### src/rtl/ctech_lib_mux2_sched_pkg.sv
// rtl/ctech_lib_mux2_sched_pkg.sv - shared types and helpers for the two-requester round-robin scheduler
package ctech_lib_mux2_sched_pkg;

    typedef enum logic [1:0] {
        ST_IDLE = 2'd0,
        ST_OWN0 = 2'd1,
        ST_OWN1 = 2'd2
    } sched_state_e;

    typedef logic req_id_t;

    localparam req_id_t REQ0 = 1'b0;
    localparam req_id_t REQ1 = 1'b1;

    // Beat counter must be able to hold MAX_BURST itself.
    function automatic int cnt_width(input int max_burst);
        return (max_burst < 1) ? 1 : $clog2(max_burst + 1);
    endfunction

endpackage

### src/rtl/ctech_lib_mux2_bus.sv
// rtl/ctech_lib_mux2_bus.sv - W-bit 2:1 bus mux assembled from per-bit mux cells
module ctech_lib_mux2_bus #(
    parameter int W = 9
) (
    input  logic [W-1:0] d1_i,
    input  logic [W-1:0] d2_i,
    input  logic         s_i,
    output logic [W-1:0] z_o
);

    for (genvar gi = 0; gi < W; gi++) begin : g_bit
        ctech_lib_mux_2to1 u_cell (
            .d1_i (d1_i[gi]),
            .d2_i (d2_i[gi]),
            .s_i  (s_i),
            .z_o  (z_o[gi])
        );
    end

endmodule

### src/rtl/ctech_lib_mux_2to1.sv
// rtl/ctech_lib_mux_2to1.sv - single-bit 2:1 mux cell (s=0 selects d1, s=1 selects d2)
module ctech_lib_mux_2to1 (
    input  logic d1_i,
    input  logic d2_i,
    input  logic s_i,
    output logic z_o
);

    assign z_o = s_i ? d2_i : d1_i;

endmodule

### src/rtl/ctech_lib_mux2_rr_sched.sv
// rtl/ctech_lib_mux2_rr_sched.sv - round-robin burst scheduler sharing one 2:1 mux into a registered output stage
module ctech_lib_mux2_rr_sched
    import ctech_lib_mux2_sched_pkg::*;
#(
    parameter int WIDTH     = 8,
    parameter int MAX_BURST = 16
) (
    input  logic             clk,
    input  logic             rst_b,
    input  logic             req0_valid,
    input  logic [WIDTH-1:0] req0_data,
    input  logic             req0_last,
    output logic             req0_ready,
    input  logic             req1_valid,
    input  logic [WIDTH-1:0] req1_data,
    input  logic             req1_last,
    output logic             req1_ready,
    output logic             out_valid,
    output logic [WIDTH-1:0] out_data,
    output logic             out_last,
    output logic             out_src,
    input  logic             out_ready,
    output logic             busy
);

    localparam int                 CNT_W   = cnt_width(MAX_BURST);
    localparam logic [CNT_W-1:0]   MAX_CNT = CNT_W'(MAX_BURST);
    localparam logic [CNT_W-1:0]   ONE_CNT = CNT_W'(1);

    sched_state_e     state_q, state_d;
    req_id_t          ptr_q, ptr_d;
    logic [CNT_W-1:0] cnt_q, cnt_d;

    logic             out_valid_q;
    logic [WIDTH-1:0] out_data_q;
    logic             out_last_q;
    req_id_t          out_src_q;

    req_id_t          sel;
    logic             load;
    logic             rdy0, rdy1;
    logic             xfer;
    logic [WIDTH:0]   mux_z;

    // Output slot can take a new beat when empty or being drained this cycle.
    assign load = out_ready | ~out_valid_q;

    ctech_lib_mux2_bus #(
        .W (WIDTH + 1)
    ) u_bus (
        .d1_i ({req0_last, req0_data}),
        .d2_i ({req1_last, req1_data}),
        .s_i  (sel),
        .z_o  (mux_z)
    );

    // Select and readies depend only on state, valids and load.
    always_comb begin
        sel  = REQ0;
        rdy0 = 1'b0;
        rdy1 = 1'b0;
        case (state_q)
            ST_IDLE: begin
                if (req0_valid & req1_valid) begin
                    sel = ~ptr_q;
                end else if (req1_valid) begin
                    sel = REQ1;
                end else begin
                    sel = REQ0;
                end
                rdy0 = load & req0_valid & (sel == REQ0);
                rdy1 = load & req1_valid & (sel == REQ1);
            end
            ST_OWN0: begin
                sel  = REQ0;
                rdy0 = load;
            end
            ST_OWN1: begin
                sel  = REQ1;
                rdy1 = load;
            end
            default: begin
                sel  = REQ0;
                rdy0 = 1'b0;
                rdy1 = 1'b0;
            end
        endcase
    end

    assign xfer = (rdy0 & req0_valid) | (rdy1 & req1_valid);

    always_comb begin
        state_d = state_q;
        ptr_d   = ptr_q;
        cnt_d   = cnt_q;
        if (xfer) begin
            if (state_q == ST_IDLE) begin
                if (mux_z[WIDTH] || (MAX_BURST == 1)) begin
                    ptr_d = sel;
                end else begin
                    state_d = (sel == REQ0) ? ST_OWN0 : ST_OWN1;
                    cnt_d   = ONE_CNT;
                end
            end else begin
                cnt_d = cnt_q + ONE_CNT;
                // A cut burst releases the lock without marking the beat as last.
                if (mux_z[WIDTH] || ((cnt_q + ONE_CNT) == MAX_CNT)) begin
                    state_d = ST_IDLE;
                    ptr_d   = sel;
                    cnt_d   = '0;
                end
            end
        end
    end

    always_ff @(posedge clk or negedge rst_b) begin
        if (!rst_b) begin
            state_q     <= ST_IDLE;
            ptr_q       <= REQ1;
            cnt_q       <= '0;
            out_valid_q <= 1'b0;
            out_data_q  <= '0;
            out_last_q  <= 1'b0;
            out_src_q   <= REQ0;
        end else begin
            state_q <= state_d;
            ptr_q   <= ptr_d;
            cnt_q   <= cnt_d;
            if (load) begin
                out_valid_q <= xfer;
                if (xfer) begin
                    out_data_q <= mux_z[WIDTH-1:0];
                    out_last_q <= mux_z[WIDTH];
                    out_src_q  <= sel;
                end
            end
        end
    end

    assign req0_ready = rst_b & rdy0;
    assign req1_ready = rst_b & rdy1;
    assign out_valid  = out_valid_q;
    assign out_data   = out_data_q;
    assign out_last   = out_last_q;
    assign out_src    = out_src_q;
    assign busy       = (state_q != ST_IDLE);

endmodule

### config.mk
export PLATFORM = asap7
export DESIGN_NAME = ctech_lib_mux2_rr_sched
export DESIGN_NICKNAME = d
export VERILOG_FILES = /design/src/rtl/ctech_lib_mux2_sched_pkg.sv /design/src/rtl/ctech_lib_mux2_bus.sv /design/src/rtl/ctech_lib_mux_2to1.sv /design/src/rtl/ctech_lib_mux2_rr_sched.sv
export SDC_FILE = /design/constraint.sdc
export NUM_CORES = 1
export LEC_CHECK = 0
export BUFFER_PORTS_ARGS = -buffer_cell BUFx4_ASAP7_75t_R
export CORE_MARGIN = 0.5
export CORE_UTILIZATION = 53
export CORNER = TC
export CTS_CLUSTER_DIAMETER = 40
export DETAILED_ROUTE_END_ITERATION = 8
export GPL_TIMING_DRIVEN = 0
export MAX_ROUTING_LAYER = M5
export PLACE_DENSITY = 0.81
export REMOVE_ABC_BUFFERS = 1
export SLEW_MARGIN = 5
export SYNTH_ARGS = -nofsm -noshare
export SYNTH_HDL_FRONTEND = slang
export SYNTH_SLANG_ARGS = --single-unit
### constraint.sdc
# times in ps, capacitances in fF
create_clock -name clk -period 310 [get_ports clk]
set_clock_uncertainty 5 [all_clocks]
set_input_delay 62 -clock clk [delete_from_list [all_inputs] [get_ports clk]]
set_output_delay 62 -clock clk [all_outputs]
set_load 2 [all_outputs]
-- Yosys cells after proc, flatten, opt, wreduce, memory -nomap -nowiden
Index checks and enable logic that the tools add are counted.
- reductions and logical operators: 8
- eq/ne operators: 5
- add/sub/neg operators: 1
- muxes and demuxes: 25
- bitwise logic cells: 14
- operator list (kind ; count):
    1-bit two-way mux ; 15
    5-bit two-way mux ; 3
    1-bit AND ; 9
    2-bit two-way mux ; 4
    1-bit case mux with 2 select lines ; 3
    3-bit AND reduction ; 2
    5-bit by 1-bit adder with 5-bit output (second input constant) ; 1
    5-bit == test (second input constant) ; 1
    2-bit AND reduction ; 2
    2-bit nonzero test ; 2
    1-bit NOT ; 3
    2-bit by 1-bit == test with 1-bit output (second input constant) ; 1
    2-bit == test (second input constant) ; 1
    2-bit zero test ; 1
    2-bit by 1-bit inequality test with 1-bit output (second input constant) ; 1
    2-bit inequality test (second input constant) ; 1
    1-bit OR ; 2
    1-bit logical OR ; 1
- word-level logic and storage cells: 60
- flip-flop bits (word level): 19

-- Logic depth before layout (Yosys ltp)
Gate-level depths: netlist of the first run.
- depth in word-level cells: 9
- gate-level depth with buffers: 7
- depth with buffers taken out: 5

-- Hierarchy
From an unflattened synthesis of the first run, not the netlist that was laid out.
- cells, all modules: 131
- area total of the unflattened synthesis: 17.059 µm²
- modules (own cells, without submodules) (module ; cells each ; times used ; seq. area each (µm²) ; area an instance (µm²)):
    ctech_lib_mux2_rr_sched ; 104 ; 1 ; 7.203 ; 14.434
    ctech_lib_mux_2to1 ; 3 ; 9 ; 0.000 ; 0.292

-- Worst setup path after synthesis of the first run
OpenSTA, ideal clock, no wires.
- path type: flip-flop to output port
- from: reg state_q[0]
- to: out req1_ready
- required time: 243.0 ps
- arrival: 195.1 ps
- stages on the path, launching flop included: 6
- setup slack: 47.9 ps
- path through: DFFASRHQNx1 -> BUFx6f -> NAND2x1 -> AO21x1 -> NAND2x1 -> AND3x1
- longest elaborated chain between the ends: 3
- elaborated cells on any way between the ends: 4
- RTL lines (what ; RTL line ; RTL):
    from (decl) ; ctech_lib_mux2_rr_sched.sv:30 ; sched_state_e state_q, state_d;
    from (signal assigned) ; ctech_lib_mux2_rr_sched.sv:126 ; state_q <= state_d;
    2-bit == test / 2-bit zero test (equally long branches) ; ctech_lib_mux2_rr_sched.sv:62 ; case (state_q)
    1-bit case mux with 2 select lines (*) ; ctech_lib_mux2_rr_sched.sv:62 ;
    1-bit AND (*) ; ctech_lib_mux2_rr_sched.sv:141 ; assign req1_ready = rst_b & rdy1;
    to (decl) ; ctech_lib_mux2_rr_sched.sv:17 ; output logic req1_ready,
Every way passes the cells marked *; elsewhere a longest branch is shown, timed or not.

-- Worst setup path after layout of the first run
- from: reg state_q[0]
- to: out req0_ready
- longest elaborated chain between the ends: 3
- elaborated cells on any way between the ends: 4
- RTL lines (what ; RTL line ; RTL):
    2-bit by 1-bit == test with 1-bit output / 2-bit zero test (equally long branches) ; ctech_lib_mux2_rr_sched.sv:62 ;
    1-bit case mux with 2 select lines (*) ; ctech_lib_mux2_rr_sched.sv:62 ;
    1-bit AND (*) ; ctech_lib_mux2_rr_sched.sv:140 ; assign req0_ready = rst_b & rdy0;
    to (decl) ; ctech_lib_mux2_rr_sched.sv:13 ; output logic req0_ready,
Marks and branches as above.

==> parameters.txt, run 1 <==
Parameter                              Value

Run status
  Run status ... finished clean

Synthesis
  Post-synthesis average cell area ... 0.131 um2
  Total number of yosys warnings ... 1
  Share of Yosys cell area claimed by the top area cell type ... 0.413
  Gate count after technology mapping ... 133
  Distinct cell type count of the synthesized netlist ... 23
  Netlist area before placement ... 17.4 um2
  List of most frequent post-synthesis cells ... INVx1_ASAP7_75t_R (23), AO21x1_ASAP7_75t_R (20), DFFASRHQNx1_ASAP7_75t_R (19)
  Main synth FF type ... DFFASRHQNx1_ASAP7_75t_R
  Async set-reset flop share out of synthesis ... 1.00
  Cell with the most instances after synthesis ... INVx1_ASAP7_75t_R
  Post-synthesis cell type with the largest combined area ... DFFASRHQNx1_ASAP7_75t_R
  Post-synthesis sequential element count ... 19
  Synth area leaders ... DFFASRHQNx1_ASAP7_75t_R (41%), AO21x1_ASAP7_75t_R (10%), OA21x2_ASAP7_75t_R (6.4%), AND3x1_ASAP7_75t_R (6.0%), INVx1_ASAP7_75t_R (5.8%)
  Sequential area share after synthesis ... 0.413

STA
  Worst slew margin ... 0.821
  Slew Limit Fails ... 0
  Max Fclk ... 3260 MHz
  Number of hold-slack violations in the final timing report ... 0
  Final setup violation count ... 0
  Actual transition at the worst max-transition pin ... 57.2 ps
  Minimum period implied by the final worst setup slack ... 307 ps
  Least setup slack across all paths after layout ... 2.82 ps
  Worst Hold Slack ... 11.5 ps
  Total negative setup slack ... 0 ps
  Fin crit share ... 0.991
  Setup repair after global routing missed its margin ... true

Min path
  Tightest Hold Check Type ... in -> async

Global routing
  Congestion Overflow GR ... 0
  Maximum number of pins on one net before global-route repair ... 22
  Via count of the first global-routing pass ... 1381
  All-layer global routing usage ... 0.134
  Global-route wire length before repair ... 580 um

Finish
  Count of fill cells added during filler insertion ... 156
  Sequential cell area in the final layout ... 7.20 um2
  Synth-to-Final Area Change ... 39.3%
  Net total in the final layout ... 223
  Number of antenna cells inserted ... 0
  Area of the multi-input gates ... 8.59 um2
  Ratio of cells with drive above 1 in the final layout ... 0.392

Routing
  Detail-routed net length per standard cell ... 1.46 um
  DRT iter0 DRCs ... 26
  DRT Wirelength ... 351 um
  Detailed-routing iteration count for the pre-antenna-repair pass ... 2
  Vias/cell ... 5.96
  Remaining antenna violation count ... 0
  DRC errors left ... 0
  Number of vias after detailed routing ... 1437

Pwr
  Cell Int Power ... 0.0707 mW
  Power share of the combinational group ... 0.169
  Switching fraction of total power ... 0.295
  Leak ... 23.7 nW
  Sequential fraction of design power ... 0.480
  Clock Power Share ... 0.351
  Peak supply drop ... 2.76 mV
  Switching power summed over all nets ... 0.0296 mW
  Pwr per Cell Area ... 4130 mW/mm2

Critical path
  Count of buffering cells on the critical path with inverters included ... 3
  Cell type group with the largest total delay on the critical path ... flip-flops
  Class of the most critical setup path ... reg -> out
  Startpoint Class ... register
  Maximum single-stage delay on the critical path ... 76 ps
  CP cell instances ... BUFx6f -> BUFx3 -> OAI21x1 -> AND4x1 -> BUFx4f
  Crit end category ... primary output
  Cell with the biggest individual delay on the critical path ... DFFASRHQNx1_ASAP7_75t_R
  Worst endpoint required time ... 243 ps
  Data arrival at the endpoint of the critical path ... 240 ps
  Maximum fanout count along the critical path ... 7

Placed design
  Buffers on Ports ... 36
  Total half-perimeter wirelength after legalization and detailed placement ... 246 um
  Placement-stage worst setup slack ... -42.1 ps
  Final Wtd Congestion ... 0.509

Floorplanning
  Die Outline Area ... 45.4 um2
  Core Footprint ... 32.1 um2
  Number of rows created at floorplan ... 21
  Die outline width ... 6.74 um
  Total I/O pin count ... 37
  Y dimension of the die ... 6.74 um
  Initial standard-cell utilization of the core ... 0.542

CTS
  Maximum clock insertion buffer count ... 2
  Clock-pin slew reported for the worst setup and hold paths after clock tree synthesis ... 32 ps
  Number of H-tree levels ... 1
  Worst skew pair latency ... 46 ps
  Clock buffers created by TritonCTS ... 3
  Sinks on Clock Net ... 19
  CTS tree ... done
  Root buf cell ... BUFx2_ASAP7_75t_R

Job
  Number of max-cap violations ... 0
## area by class of cell
cell class              instances  area share
inverters                      23      0.0420
well taps                      42      0.0504
flip-flops and latches         19       0.297
repair buffers                 51       0.211
multi-input cells              83       0.354
tie cells                      19      0.0342
clock buffers                   4      0.0120
## cells in the final DEF (no fill, tap or decap)
master / count
AND2x2_ASAP7_75t_R: 1
AND3x1_ASAP7_75t_R: 12
AND4x1_ASAP7_75t_R: 2
AO211x2_ASAP7_75t_R: 1
AO21x1_ASAP7_75t_R: 19
AO21x2_ASAP7_75t_R: 1
AO22x2_ASAP7_75t_R: 1
AO31x2_ASAP7_75t_R: 1
AOI21x1_ASAP7_75t_R: 7
BUFx2_ASAP7_75t_R: 4
BUFx3_ASAP7_75t_R: 13
BUFx4_ASAP7_75t_R: 34
BUFx4f_ASAP7_75t_R: 2
BUFx6f_ASAP7_75t_R: 2
DFFASRHQNx1_ASAP7_75t_R: 19
INVx1_ASAP7_75t_R: 22
INVx2_ASAP7_75t_R: 1
NAND2x1_ASAP7_75t_R: 3
NAND2x2_ASAP7_75t_R: 3
NAND3x1_ASAP7_75t_R: 1
NOR2x1_ASAP7_75t_R: 1
OA211x2_ASAP7_75t_R: 1
OA21x2_ASAP7_75t_R: 11
OAI21x1_ASAP7_75t_R: 8
OR2x2_ASAP7_75t_R: 2
OR3x1_ASAP7_75t_R: 4
OR4x1_ASAP7_75t_R: 4
TIEHIx1_ASAP7_75t_R: 19
## sequential cells by signal, summed over array words and instances, names as in the netlist
register   count
ptr_q          1
out_valid      1
state_q        2
out_data       8
out_last       1
cnt_q          5
out_src        1
## metal layers
metal | wire, um | vias up | share of wire | global-route usage
M3 | 185 | 95 | 0.53 | 0.227
M6 | 0 | 0 | 0 | -
M2 | 116 | 754 | 0.33 | 0.222
M5 | 12 | 0 | 0.034 | 0.0240
M4 | 37 | 25 | 0.11 | 0.0263
M7 | 0 | - | 0 | -
M1 | - | 563 | - | -
## metrics by stage
step / utilization / area, um2 / std cells / power (mW)
global route: 0.756 / 24.3 / 241 / 0.103
floorplan: - / 17.5 / 144 / 0.0563
global placement: 0.697 / 22.4 / 222 / 0.0661
finish: 0.756 / 24.3 / 241 / 0.100
CTS: 0.736 / 23.6 / 234 / 0.100
detailed placement: 0.697 / 22.4 / 222 / 0.0663
## logic make-up after synthesis
| group | count (synthesis) | share of synthesized area |
|---|---|---|
| buffers and inverters | 30 | 0.0995 |
| AND/OR/NAND/NOR | 33 | 0.178 |
| other | 1 | 0.00251 |
| flip-flops | 19 | 0.413 |
| AO/OA/AOI/OAI | 50 | 0.307 |
## repair_timing
item,CTS,global route
cloned,0,0
pin swaps,3,1
hold buffers,0,0
setup endpoints to repair,7,2
gates resized for setup,4,2
setup buffers,8,7
## power groups by stage
stage | Sequential (mW) | Clock (mW) | Combinational [mW]
4_1_cts | 0.0481 | 0.0356 | 0.0165
3_3_place_gp | 0.0499 | 0 | 0.0163
5_1_grt | 0.0481 | 0.0371 | 0.0178
2_1_floorplan | 0.0499 | 0 | 0.00642
3_5_place_dp | 0.0499 | 0 | 0.0165
6_report | 0.0481 | 0.0352 | 0.0170
## path summary, 6_finish.rpt
path	start	to	slack, ps	cells past startpoint
max in group asynchronous	rst_b	ptr_q	252	1
hold reg to reg	out_src	out_src	51	1
setup reg to reg	state_q[0]	cnt_q[2]	10	7
min in group clk	out_src	out_src	51	1
setup / recovery	state_q[0]	req0_ready	3	5
hold / removal	rst_b	out_data[7]	11	1
No activity file was read; power rests on OpenSTA's default activity.
==> run 2: changes to the inputs <==
--- a/config.mk
+++ b/config.mk
@@ -15,6 +15,7 @@
 export MAX_ROUTING_LAYER = M5
 export PLACE_DENSITY = 0.81
 export REMOVE_ABC_BUFFERS = 1
+export SETUP_SLACK_MARGIN = 15.0
 export SLEW_MARGIN = 5
 export SYNTH_ARGS = -nofsm -noshare
 export SYNTH_HDL_FRONTEND = slang
==> run 2 against run 1 <==
  * Flip-flop and latch count stayed put
  * Critical path type unchanged
  * Sequential power hardly changed
  * Worst hold slack worse by 0.11 ps
  * Via count hardly changed
  * Highest routed layer unchanged
==> parameters.txt, run 2 (same netlist as run 1, synthesis figures left out) <==
Parameter                              Value

Run status
  Run status ... finished clean

Critical path
  Stages on worst setup path ... 5
  Startpoint Class ... register
  CP cell instances ... BUFx6f -> NAND2x2 -> NAND2x2 -> AND3x1 -> BUFx4f
  Cell with the biggest individual delay on the critical path ... DFFASRHQNx1_ASAP7_75t_R
  Reg-to-reg startpoint ... state_q[0]
  Count of buffering cells on the critical path with inverters included ... 2
  Capture point of the critical path ... req1_ready
  Class of the most critical setup path ... reg -> out
  Worst setup path startpoint ... state_q[0]
  Worst endpoint required time ... 243 ps
  Maximum fanout count along the critical path ... 12
  Depth of the worst register-to-register path ... 7
  Slack of the worst reg-to-reg path ... 22 ps
  Capture point of the worst reg-to-reg path ... cnt_q[1]
  Most repeated library cell on the critical path ... NAND2x2_ASAP7_75t_R
  Data arrival at the endpoint of the critical path ... 237 ps
  Maximum single-stage delay on the critical path ... 72 ps
  Cell type group with the largest total delay on the critical path ... flip-flops
  Crit end category ... primary output

Floorplanning
  Total I/O pin count ... 37
  Y dimension of the die ... 6.74 um
  Core Footprint ... 32.1 um2
  Number of rows created at floorplan ... 21
  Initial standard-cell utilization of the core ... 0.542
  Die outline width ... 6.74 um
  Die Outline Area ... 45.4 um2

CTS
  Clock-pin slew reported for the worst setup and hold paths after clock tree synthesis ... 33 ps
  Clock buffers created by TritonCTS ... 3
  CTS tree ... done
  Worst skew pair latency ... 46 ps
  Sinks on Clock Net ... 19
  Maximum clock insertion buffer count ... 2
  Root buf cell ... BUFx2_ASAP7_75t_R
  Number of H-tree levels ... 1

Finish
  Ratio of cells with drive above 1 in the final layout ... 0.395
  Highest-count cells in the layout ignoring fill and taps ... BUFx4_ASAP7_75t_R (34), INVx1_ASAP7_75t_R (22), AO21x1_ASAP7_75t_R (19), DFFASRHQNx1_ASAP7_75t_R (19), TIEHIx1_ASAP7_75t_R (19)
  Net total in the final layout ... 224
  Number of antenna cells inserted ... 0
  Synth-to-Final Area Change ... 40.8%
  Final std cells w/o fill ... 242
  Most common library cell in the layout ignoring fill and taps ... BUFx4_ASAP7_75t_R
  Flip-flop count of the largest register, all copies and words added ... 8
  Final design instance area without fill ... 24.6 um2
  Sequential cell area in the final layout ... 7.20 um2
  Count of fill cells added during filler insertion ... 154
  Area of the multi-input gates ... 8.59 um2

STA
  Fin crit share ... 0.980
  Actual transition at the worst max-transition pin ... 57.2 ps
  Max Fclk ... 3290 MHz
  Setup repair after global routing missed its margin ... true
  Number of hold-slack violations in the final timing report ... 0
  Minimum period implied by the final worst setup slack ... 304 ps
  Final setup violation count ... 0
  Worst slew margin ... 0.821
  Slew Limit Fails ... 0

Placed design
  Buffers on Ports ... 36
  Total half-perimeter wirelength after legalization and detailed placement ... 246 um
  # placed instances ... 222
  Final Wtd Congestion ... 0.509
  Placement-stage cell area ... 22.4 um2

Global routing
  Global-route wire length before repair ... 589 um
  Via count of the first global-routing pass ... 1402
  Maximum number of pins on one net before global-route repair ... 22
  All-layer global routing usage ... 0.137
  Congestion Overflow GR ... 0

Routing
  Sum of M4 wire segment lengths after detailed routing ... 40 um
  DRT Wirelength ... 349 um
  Detailed-routing iteration count for the pre-antenna-repair pass ... 2
  Remaining antenna violation count ... 0
  M3 routed WL ... 178 um
  Vias/cell ... 5.94
  DRC errors left ... 0
  Number of vias after detailed routing ... 1438
  Detail-routed net length per standard cell ... 1.44 um
  Wire length the detailed router placed on M2 ... 115 um
  DRT iter0 DRCs ... 17

Pwr
  Leak ... 24.4 nW
  Peak supply drop ... 2.73 mV
  Pwr per Cell Area ... 4090 mW/mm2

Min path
  Tightest Hold Check Type ... in -> async

Job
  Number of max-cap violations ... 0
==> run 2: changes by cell type in the layout (fill, tap and decap cells not counted), sizes merged <==
cell,before,now
BUF,55,56
==> run 2: how the worst min path moves through the flow <==
| stage | startpoint | end | slack [ps] | depth (start not counted) |
|---|---|---|---|---|
| 2_1_floorplan | rst_b | ptr_q | 30 | 0 |
| 3_3_place_gp | cnt_q[3] | cnt_q[3] | 52 | 1 |
| 3_5_place_dp | cnt_q[3] | cnt_q[3] | 53 | 1 |
| 4_1_cts | rst_b | out_data[3] | 11 | 1 |
| 5_1_grt | rst_b | out_data[5] | 10 | 1 |
| 6_report | rst_b | out_data[7] | 11 | 1 |
==> run 2: worst register-to-register path, stage delays in order (launching register included) <==
cell and delay, ps:
DFFASRHQNx1_ASAP7_75t_R 75, BUFx6f_ASAP7_75t_R 29, BUFx12f_ASAP7_75t_R 21, AND3x1_ASAP7_75t_R 16
OA211x2_ASAP7_75t_R 36, AO211x2_ASAP7_75t_R 37, OR4x1_ASAP7_75t_R 45, OAI21x1_ASAP7_75t_R 10
==> run 2: final cells by class <==
class                      instances  share of cell area
clock buffer                       4              0.0119
inverter                          23              0.0416
multi-input combinational         83               0.350
sequential                        19               0.293
tap                               42              0.0499
tie                               19              0.0338
timing repair buffer              52               0.220
==> run 2: layer usage <==
layer  share of wire  global-route usage  vias to the layer above
M6                 0                   -                        0
M3              0.51               0.226                       98
M7                 0                   -                        -
M1                 -                   -                      565
M5             0.043              0.0300                        0
M4              0.11              0.0282                       29
M2              0.33               0.226                      746
==> run 2: timing repair <==
| action | in CTS | in global routing |
|---|---|---|
| hold buffers | 0 | 0 |
| resized for setup | 5 | 4 |
| setup buffers | 11 | 5 |
| endpoints found under the setup margin | 18 | 11 |
| pin swaps | 3 | 4 |
==> run 2: stage by stage <==
stage               hold slack (ps)  setup WS (ps)  utilization  setup TNS [ps]  power, mW
floorplan                      30.3         -0.378            -          -0.378     0.0563
global placement               52.2          -38.3        0.697           -74.0     0.0661
detailed placement             53.0          -42.1        0.697            -102     0.0663
CTS                            11.0          -1.50        0.744           -1.50      0.101
global route                   10.4          -3.46        0.764           -5.66      0.103
finish                         11.3           6.05        0.764               0      0.100
==> run 2: power breakdown <==
part           leakage (nW)          switching [mW]  internal [mW]
Sequential             3.20  0.00000000000000000448         0.0481
Clock                 0.273                  0.0218         0.0132
Combinational          20.9                 0.00761        0.00962
Total                  24.4                  0.0294         0.0709
==> run 3: changes to the inputs <==
--- a/config.mk
+++ b/config.mk
@@ -11,7 +11,7 @@
 export CORNER = TC
 export CTS_CLUSTER_DIAMETER = 40
 export DETAILED_ROUTE_END_ITERATION = 8
-export GPL_TIMING_DRIVEN = 0
+export GPL_TIMING_DRIVEN = 1
 export MAX_ROUTING_LAYER = M5
 export PLACE_DENSITY = 0.81
 export REMOVE_ABC_BUFFERS = 1
==> run 3 against run 2 <==
  * Sequential share of layout area is 0.90 points higher
  * Worst setup slack worse by 2.0 ps
  * Die area stayed put
  * Final cell count is 1.7% lower
  * Sequential power hardly changed
  * Power is 0.61% lower
  * Utilization is 2.3 points lower
  * Global-route usage is 0.12 points higher
  * Non-clock buffer count is 4 lower
  * Design area is 3.0% lower
  * Clock-buffer cell count stayed put
  * First-iteration DRC count is 35% higher
  * Critical path type unchanged
  * Largest cell class unchanged
  * Largest power group unchanged
==> parameters.txt, run 3 (same netlist as run 1, synthesis figures left out) <==
Parameter                              Value

Critical path
  Class of the most critical setup path ... reg -> out
  Most repeated library cell on the critical path ... NAND2x1_ASAP7_75t_R
  CP cell instances ... BUFx3 -> NAND2x1 -> AO21x1 -> NAND2x1 -> AND3x1 -> BUFx4f
  Startpoint Class ... register
  Worst endpoint required time ... 243 ps
  Cell with the biggest individual delay on the critical path ... DFFASRHQNx1_ASAP7_75t_R
  Maximum fanout count along the critical path ... 3
  Maximum single-stage delay on the critical path ... 72 ps
  Data arrival at the endpoint of the critical path ... 239 ps
  Depth of the worst register-to-register path ... 8
  Crit end category ... primary output

Finish
  Flip-flop count of the largest register, all copies and words added ... 8
  Final std cells w/o fill ... 238
  Highest-count cells in the layout ignoring fill and taps ... BUFx4_ASAP7_75t_R (34), INVx1_ASAP7_75t_R (23), AO21x1_ASAP7_75t_R (20)
  Final core occ ... 0.741
  Final design instance area without fill ... 23.8 um2
  Net total in the final layout ... 220
  Synth-to-Final Area Change ... 36.6%
  Number of antenna cells inserted ... 0
  Sequential cell area in the final layout ... 7.20 um2
  Ratio of cells with drive above 1 in the final layout ... 0.367
  Most common library cell in the layout ignoring fill and taps ... BUFx4_ASAP7_75t_R
  Area of the multi-input gates ... 8.51 um2
  Count of fill cells added during filler insertion ... 163

Routing
  Number of vias after detailed routing ... 1422
  Remaining antenna violation count ... 0
  DRT iter0 DRCs ... 23
  DRC errors left ... 0
  Sum of M4 wire segment lengths after detailed routing ... 33 um
  Vias/cell ... 5.97
  Wire length the detailed router placed on M2 ... 117 um
  Detail-routed net length per standard cell ... 1.49 um
  DRT Wirelength ... 354 um
  M3 routed WL ... 188 um
  Detailed-routing iteration count for the pre-antenna-repair pass ... 3

Floorplanning
  Die Outline Area ... 45.4 um2
  Core Footprint ... 32.1 um2
  Die outline width ... 6.74 um
  Number of rows created at floorplan ... 21
  Y dimension of the die ... 6.74 um
  Total I/O pin count ... 37
  Initial standard-cell utilization of the core ... 0.542

Placed design
  Final Wtd Congestion ... 0.504
  # placed instances ... 228
  Placement-stage cell area ... 22.9 um2
  Total half-perimeter wirelength after legalization and detailed placement ... 283 um
  Placement-stage worst setup slack ... 15.1 ps
  Buffers on Ports ... 36

Global routing
  Congestion Overflow GR ... 0
  Global-route wire length before repair ... 580 um
  Via count of the first global-routing pass ... 1373
  Maximum number of pins on one net before global-route repair ... 22
  All-layer global routing usage ... 0.138

STA
  Actual transition at the worst max-transition pin ... 51.3 ps
  Final setup violation count ... 0
  Least setup slack across all paths after layout ... 4.01 ps
  Total negative setup slack ... 0 ps
  Worst Hold Slack ... 12.4 ps
  Fin crit share ... 0.987
  Setup repair after global routing missed its margin ... true
  Minimum period implied by the final worst setup slack ... 306 ps
  Number of hold-slack violations in the final timing report ... 0
  Max Fclk ... 3270 MHz
  Worst slew margin ... 0.840
  Slew Limit Fails ... 0

CTS
  Clock-pin slew reported for the worst setup and hold paths after clock tree synthesis ... 32 ps
  Maximum clock insertion buffer count ... 2
  CTS Hold Bufs ... 0
  Number of H-tree levels ... 1
  Worst skew pair latency ... 45 ps
  Clock buffers created by TritonCTS ... 3
  CTS tree ... done
  Root buf cell ... BUFx2_ASAP7_75t_R
  Sinks on Clock Net ... 19

Min path
  Tightest Hold Check Type ... in -> async

Job
  Number of max-cap violations ... 0

Pwr
  Pwr per Cell Area ... 4190 mW/mm2
  Peak supply drop ... 3.58 mV
  Final total power ... 0.0997 mW
  Leak ... 22.4 nW

Run status
  Run status ... finished clean
==> run 3: changes by cell type in the layout (fill, tap and decap cells not counted) <==
cell	before	now
INVx2_ASAP7_75t_R	1	0
AO21x1_ASAP7_75t_R	19	20
INVx1_ASAP7_75t_R	22	23
BUFx12f_ASAP7_75t_R	1	0
AO21x2_ASAP7_75t_R	1	0
BUFx6f_ASAP7_75t_R	2	0
NAND2x1_ASAP7_75t_R	3	4
NAND2x2_ASAP7_75t_R	3	2
BUFx3_ASAP7_75t_R	13	12
==> run 3: worst max-delay path: cells and delay by family (launching register included) <==
| family | cells | cell delay [ps] |
|---|---|---|
| flops | 1 | 72 |
| simple gates | 3 | 51 |
| buf+inv | 2 | 44 |
| compound gates | 1 | 26 |
==> run 3: where the power goes <==
group          internal [mW]  total (mW)           switching, mW
registers             0.0481      0.0481  0.00000000000000000448
clock network         0.0132      0.0346                  0.0214
logic                0.00939      0.0170                 0.00759
==> run 3: final cells by class <==
| type | count | area share |
|---|---|---|
| multi-input combinational | 83 | 0.357 |
| sequential | 19 | 0.302 |
| timing repair buffer | 48 | 0.200 |
| tap | 42 | 0.0514 |
| inverter | 23 | 0.0422 |
| tie | 19 | 0.0349 |
| clock buffer | 4 | 0.0122 |
==> run 3: path summary, 6_finish.rpt <==
path	endpoint	startpoint	slack, ps
max	req1_ready	state_q[0]	4
min	out_data[7]	rst_b	12
max reg2reg	cnt_q[0]	state_q[0]	24
min reg2reg	cnt_q[3]	cnt_q[3]	51
max in group asynchronous	ptr_q	rst_b	251
min in group clk	cnt_q[3]	cnt_q[3]	51
==> run 3: layer usage <==
layer | track usage | part of all wire
M6 | - | 0
M3 | 0.234 | 0.53
M7 | - | 0
M2 | 0.226 | 0.33
M5 | 0.0300 | 0.042
M4 | 0.0214 | 0.093
==> run 3: what timing repair did <==
item | 4_1_cts | 5_1_grt
setup buffers | 5 | 1
pin swaps | 3 | 0
gates cloned | 0 | 0
setup endpoints to repair | 2 | 3
gates resized for setup | 1 | 2
endpoints found under the hold margin | 0 | 0
